This run uses the IHP SG13G2 PDK with a modified .lib file. The gates' delay, capacitance and power values were changed, so the results differ from those of the original IHP SG13G2. The other PDK files (.lef, .gds, wire RC) are unchanged.

**config.mk**
```make
export PLATFORM = ihp-sg13g2
export DESIGN_NAME = iir_tdm_df2_flat
export DESIGN_NICKNAME = d
export VERILOG_FILES = /design/src/rtl/iir_tdm_pkg.sv /design/src/rtl/iir_tdm_df2_if.sv /design/src/rtl/iir_state_rf.sv /design/src/rtl/iir_tdm_df2.sv /design/src/flat_wrapper.sv
export SDC_FILE = /design/constraint.sdc
export NUM_CORES = 2
export LEC_CHECK = 0
export BUFFER_PORTS_ARGS = -buffer_cell sg13g2_buf_1
export CAP_MARGIN = 15
export CORE_MARGIN = 24
export CORE_UTILIZATION = 59
export DETAILED_ROUTE_END_ITERATION = 12
export GPL_TIMING_DRIVEN = 0
export LIB_FILES = /design/modified/sg13g2_stdcell_typ_1p20V_25C.lib
export PLACE_DENSITY = 0.71
export SYNTH_ARGS = -nofsm -noshare
export SYNTH_HDL_FRONTEND = slang
export SYNTH_SLANG_ARGS = --single-unit
```
**constraint.sdc**
```tcl
create_clock -name CLK -period 9 [get_ports CLK]
set_input_delay 0.9 -clock CLK [delete_from_list [all_inputs] [get_ports CLK]]
set_output_delay 0.9 -clock CLK [all_outputs]
set_load 0.02 [all_outputs]
```
**src/rtl/iir_tdm_pkg.sv**
```systemverilog
// Shared constants, types and fixed-point helpers for the time-multiplexed DF-II IIR.
// IIR_SATURATE_EN selects saturating narrowing; when undefined results wrap (two's complement).
package iir_tdm_pkg;

   localparam int W_DEFAULT    = 14;
   localparam int N_CH_DEFAULT = 4;
   localparam int WIDE         = 64;

   // Wide intermediate wide enough for any W up to 31 without loss.
   typedef logic signed [WIDE-1:0]      wide_t;
   typedef logic signed [W_DEFAULT-1:0] state_t;

   function automatic int ch_width(input int n);
      return (n > 1) ? $clog2(n) : 1;
   endfunction

   // Signed Q1.(w-1) multiply; the arithmetic shift floors toward minus infinity.
   function automatic wide_t qmul(input wide_t a, input wide_t b, input int w);
      return (a * b) >>> (w - 1);
   endfunction

   function automatic wide_t narrow(input wide_t v, input int w);
`ifdef IIR_SATURATE_EN
      wide_t hi;
      wide_t lo;
      hi = (wide_t'(1) <<< (w - 1)) - wide_t'(1);
      lo = -(wide_t'(1) <<< (w - 1));
      if (v > hi) return hi;
      if (v < lo) return lo;
      return v;
`else
      // Keep the low w bits and sign-extend them back to full width.
      return (v <<< (WIDE - w)) >>> (WIDE - w);
`endif
   endfunction

endpackage

```
**src/rtl/iir_tdm_df2_if.sv**
```systemverilog
// Sample-stream interface of the TDM IIR: tagged input samples, shared coefficients, tagged outputs.
interface iir_tdm_df2_if import iir_tdm_pkg::*; #(
   parameter int W    = W_DEFAULT,
   parameter int N_CH = N_CH_DEFAULT
) ();

   localparam int CW = ch_width(N_CH);

   logic                VIN;
   logic signed [W-1:0] DIN;
   logic [CW-1:0]       CH_IN;
   logic                CLR;
   logic signed [W-1:0] B0;
   logic signed [W-1:0] B1;
   logic signed [W-1:0] A1;
   logic signed [W-1:0] DOUT;
   logic                VOUT;
   logic [CW-1:0]       CH_OUT;

   // Source/sink side of the filter.
   modport master (
      output VIN, DIN, CH_IN, CLR, B0, B1, A1,
      input  DOUT, VOUT, CH_OUT
   );

   // Filter side.
   modport slave (
      input  VIN, DIN, CH_IN, CLR, B0, B1, A1,
      output DOUT, VOUT, CH_OUT
   );

endinterface

```
**src/rtl/iir_state_rf.sv**
```systemverilog
// Per-channel DF-II state register file: one combinational read port, one write port, clear-all.
module iir_state_rf import iir_tdm_pkg::*; #(
   parameter  int W    = W_DEFAULT,
   parameter  int N_CH = N_CH_DEFAULT,
   localparam int CW   = ch_width(N_CH)
) (
   input  logic                clk,
   input  logic                rst_n,
   input  logic                clr,
   input  logic                we,
   input  logic [CW-1:0]       waddr,
   input  logic signed [W-1:0] wdata,
   input  logic [CW-1:0]       raddr,
   output logic signed [W-1:0] rdata
);

   logic signed [W-1:0] mem [N_CH];

   // NOTE: this storage is reset because every channel state must read zero after reset;
   // a plain RAM macro could not be used here for that reason.
   always_ff @(posedge clk) begin
      if (!rst_n) begin
         for (int c = 0; c < N_CH; c++) mem[c] <= '0;
      end else begin
         for (int c = 0; c < N_CH; c++) begin
            // The write of the sample in flight takes priority over clear-all on its own entry.
            if (we && (int'(waddr) == c)) mem[c] <= wdata;
            else if (clr)                 mem[c] <= '0;
         end
      end
   end

   // NOTE: rdata gets a default first so no path through this block can infer a latch.
   always_comb begin
      rdata = '0;
      if (int'(raddr) < N_CH) rdata = mem[raddr];
   end

endmodule

```
**src/rtl/iir_tdm_df2.sv**
```systemverilog
// First-order direct-form-II IIR time-multiplexed over N_CH channels; 2-cycle latency, 1 sample/cycle.
// Overflow handling selected by IIR_SATURATE_EN (saturate) or its absence (wrap).
module iir_tdm_df2 import iir_tdm_pkg::*; #(
   parameter int W    = W_DEFAULT,
   parameter int N_CH = N_CH_DEFAULT
) (
   input  logic          CLK,
   input  logic          RST_n,
   iir_tdm_df2_if.slave  bus
);

   localparam int CW = ch_width(N_CH);

   logic                in_ok;
   logic signed [W-1:0] rd_w;
   logic signed [W-1:0] wp;
   logic signed [W-1:0] w_new;
   logic signed [W-1:0] y_new;
   wide_t               w_sum;
   wide_t               y_acc;

   logic                s1_valid;
   logic signed [W-1:0] s1_w;
   logic signed [W-1:0] s1_wp;
   logic [CW-1:0]       s1_ch;

   iir_state_rf #(.W(W), .N_CH(N_CH)) u_rf (
      .clk   (CLK),
      .rst_n (RST_n),
      .clr   (bus.CLR),
      .we    (in_ok),
      .waddr (bus.CH_IN),
      .wdata (w_new),
      .raddr (bus.CH_IN),
      .rdata (rd_w)
   );

   always_comb begin
      in_ok = bus.VIN && (int'(bus.CH_IN) < N_CH);
      // A sample arriving with CLR sees its channel already cleared.
      wp    = bus.CLR ? '0 : rd_w;
      w_sum = wide_t'(bus.DIN) - qmul(wide_t'(bus.A1), wide_t'(wp), W);
      w_new = W'(narrow(w_sum, W));
      // Sum both products before the shift so the floor applies once to the total.
      y_acc = wide_t'(bus.B0) * wide_t'(s1_w) + wide_t'(bus.B1) * wide_t'(s1_wp);
      y_new = W'(narrow(y_acc >>> (W - 1), W));
   end

   // NOTE: sequential state uses non-blocking assignments so every register samples
   // pre-edge values regardless of statement order.
   always_ff @(posedge CLK) begin
      if (!RST_n) begin
         s1_valid   <= 1'b0;
         s1_w       <= '0;
         s1_wp      <= '0;
         s1_ch      <= '0;
         bus.DOUT   <= '0;
         bus.VOUT   <= 1'b0;
         bus.CH_OUT <= '0;
      end else begin
         s1_valid <= in_ok;
         if (in_ok) begin
            s1_w  <= w_new;
            s1_wp <= wp;
            s1_ch <= bus.CH_IN;
         end
         bus.VOUT <= s1_valid;
         // DOUT and CH_OUT hold their last value while no sample emerges.
         if (s1_valid) begin
            bus.DOUT   <= y_new;
            bus.CH_OUT <= s1_ch;
         end
      end
   end

endmodule

```
**src/flat_wrapper.sv**
```systemverilog
// flat-port wrapper written by rule: the top's interface ports become plain ports
module iir_tdm_df2_flat import iir_tdm_pkg::*;
#(
   parameter int W    = W_DEFAULT,
   parameter int N_CH = N_CH_DEFAULT
)
  (CLK, RST_n, bus_VIN, bus_DIN, bus_CH_IN, bus_CLR, bus_B0, bus_B1, bus_A1, bus_DOUT, bus_VOUT, bus_CH_OUT);
  iir_tdm_df2_if #(.W(W), .N_CH(N_CH)) bus_i ();
  input  logic CLK;
  input  logic RST_n;
  input wire logic [$bits(bus_i.VIN)-1:0] bus_VIN;
  input wire logic [$bits(bus_i.DIN)-1:0] bus_DIN;
  input wire logic [$bits(bus_i.CH_IN)-1:0] bus_CH_IN;
  input wire logic [$bits(bus_i.CLR)-1:0] bus_CLR;
  input wire logic [$bits(bus_i.B0)-1:0] bus_B0;
  input wire logic [$bits(bus_i.B1)-1:0] bus_B1;
  input wire logic [$bits(bus_i.A1)-1:0] bus_A1;
  output wire logic [$bits(bus_i.DOUT)-1:0] bus_DOUT;
  output wire logic [$bits(bus_i.VOUT)-1:0] bus_VOUT;
  output wire logic [$bits(bus_i.CH_OUT)-1:0] bus_CH_OUT;
  assign bus_i.VIN = bus_VIN;
  assign bus_i.DIN = bus_DIN;
  assign bus_i.CH_IN = bus_CH_IN;
  assign bus_i.CLR = bus_CLR;
  assign bus_i.B0 = bus_B0;
  assign bus_i.B1 = bus_B1;
  assign bus_i.A1 = bus_A1;
  assign bus_DOUT = bus_i.DOUT;
  assign bus_VOUT = bus_i.VOUT;
  assign bus_CH_OUT = bus_i.CH_OUT;
  iir_tdm_df2 #(.W(W), .N_CH(N_CH)) u_core (.CLK(CLK), .RST_n(RST_n), .bus(bus_i));
endmodule
```
**ihp-sg13g2_excerpts/config.mk**
```make
# From ihp-sg13g2/config.mk (excerpt)
# The design's config.mk overrides what is set with ?=.
export DONT_USE_CELLS += \
sg13g2_lgcp_1 \
sg13g2_sighold \
sg13g2_slgcp_1 \
sg13g2_dfrbp_2
export MIN_ROUTING_LAYER    ?= Metal2
export MAX_ROUTING_LAYER    ?= Metal5
```
**ihp-sg13g2_excerpts/tech.lef**
```lef
# From ihp-sg13g2/lef/sg13g2_tech.lef (excerpt)
LAYER Metal2
  TYPE ROUTING ;
  DIRECTION VERTICAL ;
  PITCH 0.48 ;
  WIDTH 0.20 ;
END Metal2
LAYER Metal3
  TYPE ROUTING ;
  DIRECTION HORIZONTAL ;
  PITCH 0.42 ;
  WIDTH 0.20 ;
END Metal3
LAYER Metal4
  TYPE ROUTING ;
  DIRECTION VERTICAL ;
  PITCH 0.48 ;
  WIDTH 0.20 ;
END Metal4
LAYER Metal5
  TYPE ROUTING ;
  DIRECTION HORIZONTAL ;
  PITCH 0.42 ;
  WIDTH 0.20 ;
END Metal5
# From ihp-sg13g2/lef/sg13g2_stdcell.lef (excerpt)
SITE CoreSite
  CLASS CORE ;
  SIZE 0.48 BY 3.78 ;
END CoreSite
```
**ihp-sg13g2_excerpts/setRC.tcl**
```tcl
# From ihp-sg13g2/setRC.tcl (excerpt)
# kohm/um and pF/um, for estimates until the routed wires are extracted.
set_layer_rc -layer Metal2 -resistance 2.53519E-03 -capacitance 1.69121E-04
set_layer_rc -layer Metal3 -resistance 1.54329E-03 -capacitance 1.82832E-04
set_layer_rc -layer Metal4 -resistance 6.31424E-04 -capacitance 1.66454E-04
set_layer_rc -layer Metal5 -resistance 6.84051E-04 -capacitance 8.57431E-05
set_wire_rc -signal -resistance 2.07259E-03 -capacitance 1.73072E-04
set_wire_rc -clock -resistance 2.48603E-03 -capacitance 1.44812E-04
```
**ihp-sg13g2_excerpts/modified/cells.lib**
```liberty
/* modified .lib (not the original values) */
/* An excerpt, not the whole library; the values are the modified ones that the flow read. Cells:
   for some kinds of gate, the type with the most total area after synthesis. It also covers part of
   the worst setup path after layout. Some of that path's arcs have their delay table, with only the
   index points near the path's slews and loads. Where several tables fit an arc's edges, the
   slowest sets its delay; tables that set no delay on this path are left out. The other tables are
   samples, cut to their first index points. Everything else is left out. */
/* /design/modified/sg13g2_stdcell_typ_1p20V_25C.lib (modified) */
library (sg13g2_stdcell_typ_1p20V_25C) {
  delay_model : table_lookup;
  capacitive_load_unit (1,pf);
  leakage_power_unit : "1pW";
  time_unit : "1ns";
  voltage_unit : "1V";
  nom_voltage : 1.2;
  power_lut_template (POWER_7x7ds1) {
    variable_1 : input_transition_time;
    variable_2 : total_output_net_capacitance;
  }
  lu_table_template (TIMING_DELAY_7x7ds1) {
    variable_1 : input_net_transition;
    variable_2 : total_output_net_capacitance;
  }
  cell (sg13g2_a21oi_1) {
    area : 9.072;
    cell_leakage_power : 109.898;
    pin (Y) {
      direction : "output";
      function : "!((A1*A2)+B1)";
    }
    pin (A1) {
      direction : "input";
      capacitance : 0.00271253;
    }
    pin (A2) {
      direction : "input";
      capacitance : 0.00274454;
    }
    pin (B1) {
      direction : "input";
      capacitance : 0.00259046;
    }
  }
  cell (sg13g2_a221oi_1) {
    area : 14.5152;
    pin (Y) {
      direction : "output";
      function : "!((A1*A2)+(B1*B2)+C1)";
      timing () {
        related_pin : "A1";
        timing_sense : negative_unate;
        timing_type : combinational;
        when : "(A2 * !B1 * !B2 * !C1)";
        cell_fall (TIMING_DELAY_7x7ds1) {
          index_1 ("0.0186, 0.0966, 0.174");
          index_2 ("0.001, 0.0234, 0.039");
          values ( \
            "0.0461801, 0.136261, 0.195249", \
            "0.0786876, 0.174171, 0.233307", \
            "0.100547, 0.208819, 0.270202" \
          );
        }
      }
    }
    pin (A1) {
      direction : "input";
      capacitance : 0.0026699;
    }
    pin (A2) {
      direction : "input";
      capacitance : 0.00270222;
    }
    pin (B1) {
      direction : "input";
      capacitance : 0.00263208;
    }
    pin (B2) {
      direction : "input";
      capacitance : 0.00271853;
    }
    pin (C1) {
      direction : "input";
      capacitance : 0.00257031;
    }
  }
  cell (sg13g2_and2_1) {
    area : 9.072;
    cell_leakage_power : 189.902;
    pin (X) {
      direction : "output";
      function : "(A*B)";
      timing () {
        related_pin : "B";
        timing_sense : positive_unate;
        timing_type : combinational;
        cell_rise (TIMING_DELAY_7x7ds1) {
          index_1 ("0.174, 0.3294");
          index_2 ("0.001, 0.0234");
          values ( \
            "0.106888, 0.16851", \
            "0.13334, 0.197158" \
          );
        }
      }
    }
    pin (A) {
      direction : "input";
      capacitance : 0.00239001;
    }
    pin (B) {
      direction : "input";
      capacitance : 0.00238395;
    }
  }
  cell (sg13g2_buf_1) {
    area : 7.2576;
    cell_leakage_power : 137.896;
    pin (X) {
      direction : "output";
      function : "A";
    }
    pin (A) {
      direction : "input";
      capacitance : 0.00187861;
    }
  }
  cell (sg13g2_buf_4) {
    area : 14.5152;
    pin (X) {
      direction : "output";
      function : "A";
      timing () {
        related_pin : "A";
        timing_sense : positive_unate;
        timing_type : combinational;
        cell_rise (TIMING_DELAY_7x7ds1) {
          index_1 ("0.174, 0.3294, 0.6408");
          index_2 ("0.001, 0.0936");
          values ( \
            "0.10229, 0.15936", \
            "0.133932, 0.194866", \
            "0.180287, 0.247404" \
          );
        }
      }
    }
    pin (A) {
      direction : "input";
      capacitance : 0.00307278;
    }
  }
  cell (sg13g2_dfrbpq_1) {
    area : 48.9888;
    cell_leakage_power : 918.929;
    pin (Q) {
      direction : "output";
      function : "IQ";
      timing () {
        related_pin : "CLK";
        timing_sense : non_unate;
        timing_type : rising_edge;
        cell_rise (TIMING_DELAY_7x7ds1) {
          index_1 ("0.0186, 0.0966");
          index_2 ("0.001, 0.0234, 0.039");
          values ( \
            "0.164128, 0.232634, 0.278116", \
            "0.203577, 0.272687, 0.318291" \
          );
        }
      }
    }
    pin (CLK) {
      direction : "input";
      capacitance : 0.00265889;
    }
    pin (D) {
      direction : "input";
      capacitance : 0.00136284;
    }
    pin (RESET_B) {
      direction : "input";
      capacitance : 0.00488319;
    }
    ff (IQ,IQN) {
      clear : "RESET_B'";
      clocked_on : "CLK";
      next_state : "D";
    }
  }
  cell (sg13g2_inv_1) {
    area : 5.4432;
    cell_leakage_power : 72.4537;
    pin (Y) {
      direction : "output";
      function : "!(A)";
      timing () {
        related_pin : "A";
        timing_sense : negative_unate;
        timing_type : combinational;
        cell_rise (TIMING_DELAY_7x7ds1) {
          index_1 ("0.0186, 0.0966, 0.174");
          index_2 ("0.001, 0.0234, 0.039");
          values ( \
            "0.0217986, 0.0899907, 0.135825", \
            "0.0422234, 0.135022, 0.182683", \
            "0.0524269, 0.170692, 0.223911" \
          );
        }
      }
    }
    pin (A) {
      direction : "input";
      capacitance : 0.00252336;
    }
  }
  cell (sg13g2_mux2_1) {
    area : 18.144;
    cell_leakage_power : 243.876;
    pin (X) {
      direction : "output";
      function : "(!S*A0)+(S*A1)";
      timing () {
        related_pin : "S";
        timing_sense : negative_unate;
        timing_type : combinational;
        when : "(A0 * !A1)";
        cell_fall (TIMING_DELAY_7x7ds1) {
          index_1 ("0.0966, 0.174");
          index_2 ("0.001, 0.0234, 0.039");
          values ( \
            "0.153073, 0.211817, 0.244079", \
            "0.172007, 0.230646, 0.26304" \
          );
        }
      }
    }
    pin (A0) {
      direction : "input";
      capacitance : 0.00278055;
    }
    pin (A1) {
      direction : "input";
      capacitance : 0.00288461;
    }
    pin (S) {
      direction : "input";
      capacitance : 0.00505031;
    }
  }
  cell (sg13g2_nand2_1) {
    area : 7.2576;
    cell_leakage_power : 90.9951;
    pin (Y) {
      direction : "output";
      function : "!(A*B)";
      internal_power () {
        related_pin : "B";
        rise_power (POWER_7x7ds1) {
          index_1 ("0.0186, 0.0966");
          index_2 ("0.001, 0.0234");
          values ( \
            "0.00234014, 0.00251714", \
            "0.00215713, 0.00235383" \
          );
        }
      }
    }
    pin (A) {
      direction : "input";
      capacitance : 0.00265506;
    }
    pin (B) {
      direction : "input";
      capacitance : 0.00273987;
    }
  }
  cell (sg13g2_nand2b_1) {
    area : 9.072;
    pin (Y) {
      direction : "output";
      function : "!(!A_N*B)";
      timing () {
        related_pin : "A_N";
        timing_sense : positive_unate;
        timing_type : combinational;
        cell_rise (TIMING_DELAY_7x7ds1) {
          index_1 ("0.0186, 0.0966");
          index_2 ("0.001, 0.0234");
          values ( \
            "0.0625079, 0.141076", \
            "0.102529, 0.181782" \
          );
        }
      }
    }
    pin (A_N) {
      direction : "input";
      capacitance : 0.00206281;
    }
    pin (B) {
      direction : "input";
      capacitance : 0.00278334;
    }
  }
  cell (sg13g2_nor2_1) {
    area : 7.2576;
    cell_leakage_power : 91.2159;
    pin (Y) {
      direction : "output";
      function : "!(A+B)";
    }
    pin (A) {
      direction : "input";
      capacitance : 0.00301027;
    }
    pin (B) {
      direction : "input";
      capacitance : 0.00288987;
    }
  }
  cell (sg13g2_nor4_2) {
    area : 21.7728;
    pin (Y) {
      direction : "output";
      function : "!(A+B+C+D)";
      timing () {
        related_pin : "A";
        timing_sense : negative_unate;
        timing_type : combinational;
        cell_rise (TIMING_DELAY_7x7ds1) {
          index_1 ("0.0186, 0.0966, 0.174");
          index_2 ("0.001, 0.0468");
          values ( \
            "0.107868, 0.374531", \
            "0.13256, 0.399756", \
            "0.148715, 0.418704" \
          );
        }
      }
    }
    pin (A) {
      direction : "input";
      capacitance : 0.00570129;
    }
    pin (B) {
      direction : "input";
      capacitance : 0.00565999;
    }
    pin (C) {
      direction : "input";
      capacitance : 0.00561534;
    }
    pin (D) {
      direction : "input";
      capacitance : 0.00547863;
    }
  }
  cell (sg13g2_o21ai_1) {
    area : 9.072;
    cell_leakage_power : 210.222;
    pin (Y) {
      direction : "output";
      function : "!((A1+A2)*B1)";
      timing () {
        related_pin : "A2";
        timing_sense : negative_unate;
        timing_type : combinational;
        cell_rise (TIMING_DELAY_7x7ds1) {
          index_1 ("0.0186, 0.0966, 0.174");
          index_2 ("0.001, 0.0234");
          values ( \
            "0.0502961, 0.186073", \
            "0.0755918, 0.216713", \
            "0.0933461, 0.246644" \
          );
        }
      }
      internal_power () {
        related_pin : "B1";
        rise_power (POWER_7x7ds1) {
          index_1 ("0.0186, 0.0966");
          index_2 ("0.001, 0.0234, 0.039");
          values ( \
            "0.00310705, 0.00404926, 0.00403528", \
            "0.00282568, 0.00361624, 0.00368773" \
          );
        }
      }
    }
    pin (A1) {
      direction : "input";
      capacitance : 0.0028321;
    }
    pin (A2) {
      direction : "input";
      capacitance : 0.0028061;
    }
    pin (B1) {
      direction : "input";
      capacitance : 0.00269609;
    }
  }
  cell (sg13g2_or2_1) {
    area : 9.072;
    cell_leakage_power : 157.406;
    pin (X) {
      direction : "output";
      function : "(A+B)";
      timing () {
        related_pin : "A";
        timing_sense : positive_unate;
        timing_type : combinational;
        cell_rise (TIMING_DELAY_7x7ds1) {
          index_1 ("0.0186, 0.0966, 0.174");
          index_2 ("0.001, 0.0234");
          values ( \
            "0.0417114, 0.0905323", \
            "0.0692125, 0.118421", \
            "0.0869478, 0.136799" \
          );
        }
      }
    }
    pin (A) {
      direction : "input";
      capacitance : 0.00241938;
    }
    pin (B) {
      direction : "input";
      capacitance : 0.00225118;
    }
  }
  cell (sg13g2_tiehi) {
    area : 7.2576;
    cell_leakage_power : 52.2595;
    pin (L_HI) {
      direction : "output";
      function : "1";
    }
  }
  cell (sg13g2_xnor2_1) {
    area : 14.5152;
    cell_leakage_power : 179.186;
    pin (Y) {
      direction : "output";
      function : "!(A^B)";
      timing () {
        related_pin : "A";
        timing_sense : non_unate;
        timing_type : combinational;
        cell_rise (TIMING_DELAY_7x7ds1) {
          index_1 ("0.0186, 0.0966");
          index_2 ("0.001, 0.0234");
          values ( \
            "0.0380773, 0.13049", \
            "0.0573565, 0.153008" \
          );
        }
      }
      internal_power () {
        related_pin : "B";
        rise_power (POWER_7x7ds1) {
          index_1 ("0.0186, 0.0966");
          index_2 ("0.001, 0.0234, 0.039");
          values ( \
            "0.00882967, 0.00879298, 0.00859265", \
            "0.00845539, 0.00863038, 0.00858786" \
          );
        }
      }
    }
    pin (A) {
      direction : "input";
      capacitance : 0.00511583;
    }
    pin (B) {
      direction : "input";
      capacitance : 0.00463036;
    }
  }
}
```
# results with the modified .lib
[Yosys cells after proc, flatten, opt, wreduce, memory -nomap -nowiden]
Memories as Yosys holds them, arrays and structs flattened.
Index checks and enable logic that the tools add are counted.
Operators by class
  bitwise gates (word level): 8
  mux-type cells: 35
  equality and inequality tests: 3
  multiply operators: 3
  reduce and logical (&&, ||, !) cells: 5
  $add $sub $neg: 2
Operator list (count)
  $mux 14: 9
  $mul 14x14->27: 3
  $add 27x27->27: 1
  $mux 1: 26
  $sub 14x14->14: 1
  $or 1x1->1: 8
  $eq 2x2->1 const B: 2
  $logic_and 1x1->1: 4
  $eq 2x1->1 const B: 1
  $logic_not 2->1: 1
Storage, ports and cells
  RAM bits: 56
  memories kept: 1
  word-level logic and storage cells: 64
  register bits: 48
  input port bits: 62
  output and inout bits: 17
Memories
  u_core.u_rf.mem: depth 4, bits a word 14, read ports 1, clocked after memory_dff 0, wr ports 4, line iir_state_rf.sv:17  | logic signed [W-1:0] mem [N_CH];

[Depth between registers and ports, before layout]
  depth after elaboration: 7
  mapped depth: 50
  depth with buffers taken out: 33

[Cells and area by module]
A second synthesis with hierarchy kept.
Unflattened totals
  cells, all modules: 6140
  area, all modules: 65906.0 um2
Modules (own cells, without submodules)
  iir_tdm_df2: area an instance 60889.2 um2, cells each 5881, seq. area each 2351.5 um2, instances 1
  iir_state_rf: area an instance 5016.8 um2, cells each 259, seq. area each 2743.4 um2, instances 1

[Worst setup path after synthesis]
No wires, ideal clock.
  kind: input -> register
  start: in bus_CH_IN[1]
  end: reg u_core.s1_w[13]
  required time: 8.873 ns
  cell stages on the path: 44
  buffers on the path: 11
  path slack: 4.112 ns
  arrival: 4.761 ns
  setup time: 0.127 ns
  cells stage by stage: buf_8 buf_16 buf_8 buf_8 buf_8 mux4_1 buf_4 buf_2 nand2_1 xor2_1 mux2_1 xor2_1 xnor2_1 buf_1 or3_1 and3_1 o21ai_1 nand4_1 [8 not listed] a221oi_1 nor2b_2 o21ai_1 nand4_1 nor3_1 a21o_1 a221oi_1 nor4_2 and2_1 nand2b_1 a221oi_1 buf_4 o21ai_1 nand2_2 a21o_1 o21ai_1 xnor2_1 o21ai_1
On the way
  longest elaborated chain between the ends: 4
RTL lines
  start: declaration: line flat_wrapper.sv:13  | input wire logic [$bits(bus_i.CH_IN)-1:0] bus_CH_IN;
  $mem_v2 4x14
  $mux 14: line iir_tdm_df2.sv:41  | wp = bus.CLR ? '0 : rd_w;
  $mul 14x14->27: line iir_tdm_pkg.sv:19  | return (a * b) >>> (w - 1);
  $sub 14x14->14: line iir_tdm_df2.sv:42  | w_sum = wide_t'(bus.DIN) - qmul(wide_t'(bus.A1), wide_t'(wp), W);
  end signal: assignment: line iir_tdm_df2.sv:63  | s1_w <= w_new;
  end: declaration: line iir_tdm_df2.sv:23  | logic signed [W-1:0] s1_w;
Every way passes these cells.
A chain may end at the register's enable or synchronous reset.

[The excerpt's cells in the synthesized netlist]
Cells by type
  xnor2_1: count 915, area of all instances 13281.4 um2
  nand2_1: count 1003, area of all instances 7279.4 um2
  o21ai_1: count 567, area of all instances 5143.8 um2
  dfrbpq_1: count 104, area of all instances 5094.8 um2
  buf_1: count 645, area of all instances 4681.2 um2
  nor2_1: count 521, area of all instances 3781.2 um2
  a21oi_1: count 392, area of all instances 3556.2 um2
  and2_1: count 208, area of all instances 1887.0 um2
  mux2_1: count 69, area of all instances 1251.9 um2
  or2_1: count 132, area of all instances 1197.5 um2
  nand2b_1: count 126, area of all instances 1143.1 um2
  a221oi_1: count 65, area of all instances 943.5 um2
  inv_1: count 161, area of all instances 876.4 um2
  buf_4: count 24, area of all instances 348.4 um2
  nor4_2: count 5, area of all instances 108.9 um2
  tiehi: count 1, area of all instances 7.3 um2
  types not in the excerpt (25): count 1291, area of all instances 15795.1 um2
  all cells: count 6229, area of all instances 66376.9 um2

[Worst setup path after layout, arc by arc]
With extracted wires. A load is pins plus wire; the timer also models wire resistance, so a delay can differ from the table's value at that load.
Start of the path
  kind: input -> register
  arrival at the input port: 0.9000 ns
Arc by arc
  buf_8: arc A->X, edge in and out rise->rise, wire delay to the input 0.0001 ns, input transition 0.0002 ns, fanout 5, output load 0.0619 pF, cell delay 0.0496 ns, output arrival 0.9497 ns
  buf_16: arc A->X, edge in and out rise->rise, wire delay to the input 0.0026 ns, input transition 0.0305 ns, fanout 3, output load 0.0228 pF, cell delay 0.0475 ns, output arrival 0.9998 ns
  buf_1: arc A->X, edge in and out rise->rise, wire delay to the input 0.0002 ns, input transition 0.0145 ns, fanout 8, output load 0.0742 pF, cell delay 0.1831 ns, output arrival 1.1831 ns
  buf_8: arc A->X, edge in and out rise->rise, wire delay to the input 0.0006 ns, input transition 0.2198 ns, fanout 3, output load 0.0328 pF, cell delay 0.1019 ns, output arrival 1.2856 ns
  buf_1: arc A->X, edge in and out rise->rise, wire delay to the input 0.0003 ns, input transition 0.0273 ns, fanout 8, output load 0.0720 pF, cell delay 0.1825 ns, output arrival 1.4684 ns
  buf_8: arc A->X, edge in and out rise->rise, wire delay to the input 0.0004 ns, input transition 0.2137 ns, fanout 3, output load 0.0290 pF, cell delay 0.0999 ns, output arrival 1.5687 ns
  buf_1: arc A->X, edge in and out rise->rise, wire delay to the input 0.0000 ns, input transition 0.0260 ns, fanout 8, output load 0.0883 pF, cell delay 0.2134 ns, output arrival 1.7822 ns
  buf_8: arc A->X, edge in and out rise->rise, wire delay to the input 0.0029 ns, input transition 0.2610 ns, fanout 3, output load 0.0305 pF, cell delay 0.1082 ns, output arrival 1.8934 ns
  buf_1: arc A->X, edge in and out rise->rise, wire delay to the input 0.0001 ns, input transition 0.0280 ns, fanout 8, output load 0.0632 pF, cell delay 0.1649 ns, output arrival 2.0583 ns
  buf_4: arc A->X, edge in and out rise->rise, wire delay to the input 0.0022 ns, input transition 0.1884 ns, fanout 3, output load 0.0190 pF, cell delay 0.1164 ns, output arrival 2.1769 ns
  buf_1: arc A->X, edge in and out rise->rise, wire delay to the input 0.0002 ns, input transition 0.0308 ns, fanout 8, output load 0.0521 pF, cell delay 0.1437 ns, output arrival 2.3207 ns
  mux2_1: arc S->X, edge in and out rise->fall, wire delay to the input 0.0002 ns, input transition 0.1561 ns, fanout 3, output load 0.0169 pF, cell delay 0.2090 ns, output arrival 2.5299 ns
  [21 not listed]
  nor3_1: arc B->Y, edge in and out fall->rise, wire delay to the input 0.0020 ns, input transition 0.5020 ns, fanout 2, output load 0.0078 pF, cell delay 0.2254 ns, output arrival 5.7496 ns
  a21o_1: arc B1->X, edge in and out rise->rise, wire delay to the input 0.0001 ns, input transition 0.1811 ns, fanout 1, output load 0.0050 pF, cell delay 0.1100 ns, output arrival 5.8597 ns
  a221oi_1: arc C1->Y, edge in and out rise->fall, wire delay to the input 0.0000 ns, input transition 0.0350 ns, fanout 1, output load 0.0070 pF, cell delay 0.0409 ns, output arrival 5.9006 ns
  nor4_2: arc A->Y, edge in and out fall->rise, wire delay to the input 0.0000 ns, input transition 0.0911 ns, fanout 5, output load 0.0221 pF, cell delay 0.2541 ns, output arrival 6.1548 ns
  and2_1: arc B->X, edge in and out rise->rise, wire delay to the input 0.0001 ns, input transition 0.2293 ns, fanout 2, output load 0.0073 pF, cell delay 0.1338 ns, output arrival 6.2887 ns
  nand2b_1: arc A_N->Y, edge in and out rise->rise, wire delay to the input 0.0000 ns, input transition 0.0400 ns, fanout 1, output load 0.0035 pF, cell delay 0.0823 ns, output arrival 6.3710 ns
  a221oi_1: arc A1->Y, edge in and out rise->fall, wire delay to the input 0.0000 ns, input transition 0.0408 ns, fanout 1, output load 0.0043 pF, cell delay 0.0689 ns, output arrival 6.4400 ns
  buf_4: arc A->X, edge in and out fall->fall, wire delay to the input 0.0000 ns, input transition 0.0670 ns, fanout 3, output load 0.0132 pF, cell delay 0.0678 ns, output arrival 6.5078 ns
  o21ai_1: arc A2->Y, edge in and out fall->rise, wire delay to the input 0.0001 ns, input transition 0.0190 ns, fanout 2, output load 0.0129 pF, cell delay 0.1226 ns, output arrival 6.6305 ns
  nor3_1: arc C->Y, edge in and out rise->fall, wire delay to the input 0.0002 ns, input transition 0.1369 ns, fanout 1, output load 0.0064 pF, cell delay 0.0719 ns, output arrival 6.7026 ns
  nor4_2: arc C->Y, edge in and out fall->rise, wire delay to the input 0.0000 ns, input transition 0.0485 ns, fanout 4, output load 0.0416 pF, cell delay 0.3338 ns, output arrival 7.0364 ns
  o21ai_1: arc A2->Y, edge in and out rise->fall, wire delay to the input 0.0020 ns, input transition 0.3812 ns, fanout 1, output load 0.0026 pF, cell delay 0.0896 ns, output arrival 7.1281 ns
End of the path
  arrival: 7.1282 ns
  required time: 9.0061 ns
  path slack: 1.8780 ns

# results with the modified .lib
==> metrics.md <==
| Metric | Value |
|---|---|
| Worst r2r src | u_core.u_rf.mem[3][6]$_SDFFCE_PP0P_ |
| Post-synthesis cell type count | 41 |
| Clk Latency, worst-skew pair | 0.15 ns |
| Arrival @ worst endpoint | 7.13 ns |
| Worst setup SP type | input pin |
| Max-Cap Viols | 0 |
| Switch share | 39.8% |
| Final Hold Viols | 0 |
| Starting Density | 59.6% |
| Initial antenna violation count | 1 |
| Tcrit/Tclk final | 79.1% |
| Worst Tran Pin Value | 0.502 ns |
| Internal | a little over 4 mW |
| Metal4 global-route usage | around 3.5% |
| Global placement routability congestion | 0.552 |
| H-tree depth | 4 |
| Core region area | 111000 sq um |
| Worst path required time | around 9 ns |
| Peak supply drop | 0.00773 V |
| CTS Buffer Depth | 2 |
| DRT iter0 DRCs | around 3500 |
| Reg2reg end | u_core.u_rf.mem[3][13]$_SDFFCE_PP0P_ |
| Layout area overhead | 5.55% |
| Via density | between 6 and 7 |
| RSZ-0062 raised after global routing | false |
| Buffers on Ports | 30 |
| Hold WS | 0.304 ns |
| Metal3 GRT Util | 21.2% |
| Hold-fix buffers, CTS | 0 |
| Routing usage on Metal2 | 38.2% |
| FILL cells | 6603 |
| Setup crit end kind | flip-flop |
| Largest family of logic cells by synthesized area | simple AND/OR/NAND/NOR gates |
| Hold Crit Class | reg2reg |
| Drt first pass iters | 5 |
| Slowest-stage cell, CP | nand4_1 |
| Commonest non-fill, non-tap cells in the layout | 1003 x nand2_1, 937 x buf_1, 915 x xnor2_1 |
| Max-fanout violation count | 1 |
| Mean Syn Cell Area | around 11 sq um |
| WHS Endpoint | u_core.bus.DOUT[12]$_SDFFE_PN0P_ |
| Final core occ | 62.9% |
| YS warnings | 1 |
| Inserted Clock Buffers | 17 |
| Compound-Gate Fraction of Synth Area | 20.0% |
| Violated checks | fanout limit |
| Mapped cell area | between 60000 and 70000 sq um |
| Row count | slightly below 90 |
| Fmax | 140 MHz |
| Leakage power | 2780 nW |
| Tot GR Track Use | 15.2% |
| Height of the die | 383 microns |
| Via count | 42100 |
| Start point of the worst hold path | u_core.bus.DOUT[12]$_SDFFE_PN0P_ |
| CTS resizes | 0 |
| CTS tree | done |
| Critical path class | in2reg |
| R2R depth | 40 |
| Pin count of the biggest net entering global routing | 17 |
| DP HPWL | about 150000 microns |
| # setup viols final | 0 |
| Tmin final | about 7 ns |
| Die ar. | ~150000 sq um |
| Worst Skew | ~0.012 ns |
| Max incr delay on CP | 0.45 ns |
| CTS sink cnt | between 100 and 150 |
| Post-CTS Setup Repair Bufs | 0 |
| Reg power frac | between 10% and 20% |
| Final Slew Violations | 0 |
| Outcome | finished, violations left |
| Grt ovf | 0 |
| Post-route setup TNS | 0 ns |
| Most common cell after layout, fill and taps aside | nand2_1 |
| Logic pwr share | 73.4% |
| Top FF cell, synth | dfrbpq_1 |
| Vias in the first global route | approximately 38000 |
| PD cells | 98.6 nW/um^2 |
| Post-Synthesis Cells | roughly 6200 |
| CTS Root Cell | buf_16 |
| Max-slew headroom | 80.0% |
| Die width | 383 microns |
| Hold depth | 2 |
| Clock slew at reported path FFs | approximately 0.02 ns |
| Antenna viol nets, final | 0 |
| First-pass GRT wire length | approximately 260000 microns |
| GRT busiest layer | Metal2 |
| Total Nets Final | 6705 |
| Tapcells | 0 |
| Clock network fraction of total power | 8.1% |
| Xor/xnor share of the synthesized area | 27.7% |
| Post-synthesis mux area share | 2.92% |
| Sequential share of the synthesized area | roughly 7.7% |
| Sw power | 2.75 mW |
| DRC errors left | 0 |
| Io pins | between 70 and 80 |
| Simple-gate share of the synthesized area | 31.2% |
| Routed Wire Length | 178000 microns |
| R2R setup slack | 3.24 ns |
| Share of layout cells above drive strength 1 | under 10% |
| Max FO, Critical Path | 8 |
| Wire length per cell | approximately 27 microns |
| Synthesized flop and latch total | roughly 100 |
[power groups by stage]
stage               combinational, mW  sequential [mW]  clock [mW]
floorplan                        4.12             1.28           0
detailed placement               5.04             1.28           0
CTS                              5.05             1.27       0.562
global route                     5.58             1.28       0.579
global placement                 4.87             1.28           0
finish                           5.07             1.27       0.563
[cell usage after synthesis, types with 5 or more instances]
| cell type | number | area [sq um] |
|---|---|---|
| nor2_1 | 521 | 3780 |
| nand4_1 | 52 | 566 |
| and3_1 | 33 | 419 |
| a221oi_1 | 65 | 943 |
| dfrbpq_1 | 104 | 5090 |
| inv_1 | 161 | 876 |
| xnor2_1 | 915 | 13300 |
| a22oi_1 | 173 | 1880 |
| buf_2 | 73 | 662 |
| a21oi_1 | 392 | 3560 |
| nor3_1 | 78 | 708 |
| mux2_1 | 69 | 1250 |
| or3_1 | 33 | 419 |
| nand2_2 | 6 | 65.3 |
| nand3b_1 | 17 | 216 |
| o21ai_1 | 567 | 5140 |
| and4_1 | 16 | 232 |
| or4_1 | 9 | 131 |
| xor2_1 | 352 | 5110 |
| nor4_2 | 5 | 109 |
| buf_8 | 14 | 330 |
| nor2b_1 | 130 | 1180 |
| or2_1 | 132 | 1200 |
| buf_1 | 645 | 4680 |
| mux4_1 | 17 | 648 |
| buf_4 | 24 | 348 |
| nand2b_1 | 126 | 1140 |
| nor4_1 | 20 | 218 |
| and2_1 | 208 | 1890 |
| nand3_1 | 118 | 1070 |
| a21o_1 | 135 | 1710 |
| nand2_1 | 1003 | 7280 |
[metrics by stage]
step,power [mW],worst slack [ns],area (sq um),instances
2_1_floorplan,5.40,4.11,67100,6332
3_3_place_gp,6.15,2.56,67300,6362
3_5_place_dp,6.32,1.70,69200,6623
4_1_cts,6.89,1.85,70100,6648
5_1_grt,7.44,1.26,70100,6649
6_report,6.91,1.88,70100,6650
[flip-flops by register name (all words and copies together) (netlist names)]
register,cells
u_core.bus.CH_OUT,2
u_core.bus.DOUT,14
u_core.bus.VOUT,1
u_core.s1_ch,2
u_core.s1_valid,1
u_core.s1_w,14
u_core.s1_wp,14
u_core.u_rf.mem,56
[worst max path at each step]
stage,startpoint,end,cells past startpoint
3_5_place_dp,bus_CH_IN[1],u_core.u_rf.mem[3][13]$_SDFFCE_PP0P_,46
3_3_place_gp,bus_CH_IN[1],u_core.u_rf.mem[2][13]$_SDFFCE_PP0P_,44
5_1_grt,bus_CH_IN[1],u_core.u_rf.mem[2][13]$_SDFFCE_PP0P_,46
2_1_floorplan,bus_CH_IN[1],u_core.s1_w[13]$_SDFFE_PN0P_,44
4_1_cts,bus_CH_IN[1],u_core.u_rf.mem[3][13]$_SDFFCE_PP0P_,46
6_report,bus_CH_IN[1],u_core.u_rf.mem[3][13]$_SDFFCE_PP0P_,45
[critical path, delay by kind of cell]
kind | cells | cell delay (ns)
buffers and inverters | 14 | 1.59
AND/OR/NAND/NOR | 10 | 1.97
multiplexers | 2 | 0.37
XOR/XNOR | 2 | 0.23
AO/OA/AOI/OAI | 17 | 2.02
[logic make-up (layout without fill, tap and decap cells)]
kind of cell / after synthesis / in the layout
flops: 104 / 104
mux: 88 / 88
xor+xnor: 1267 / 1267
compound gates: 1334 / 1334
other cells: 1 / 105
simple gates: 2515 / 2515
buf+inv: 920 / 1237
[layer usage]
| metal | up-vias | wire, microns |
|---|---|---|
| Metal1 | 20997 | - |
| Metal2 | 18750 | 84500 |
| Metal3 | 2298 | 68800 |
| Metal4 | 55 | 24000 |
| Metal5 | - | 334 |
[layout make-up]
class	count	area, sq um	share of cell area [%]
Multi-Input combinational cell	5204	54300	77.5
Buffer	757	6070	8.66
Sequential cell	104	5090	7.27
Timing Repair Buffer	292	2120	3.02
Inverter	163	891	1.27
Clock buffer	17	771	1.10
Tie cell	104	755	1.08
Clock inverter	8	43.5	0.0621
Antenna cell	1	5.44	0.00777
Power figures use the tool's default switching activity.
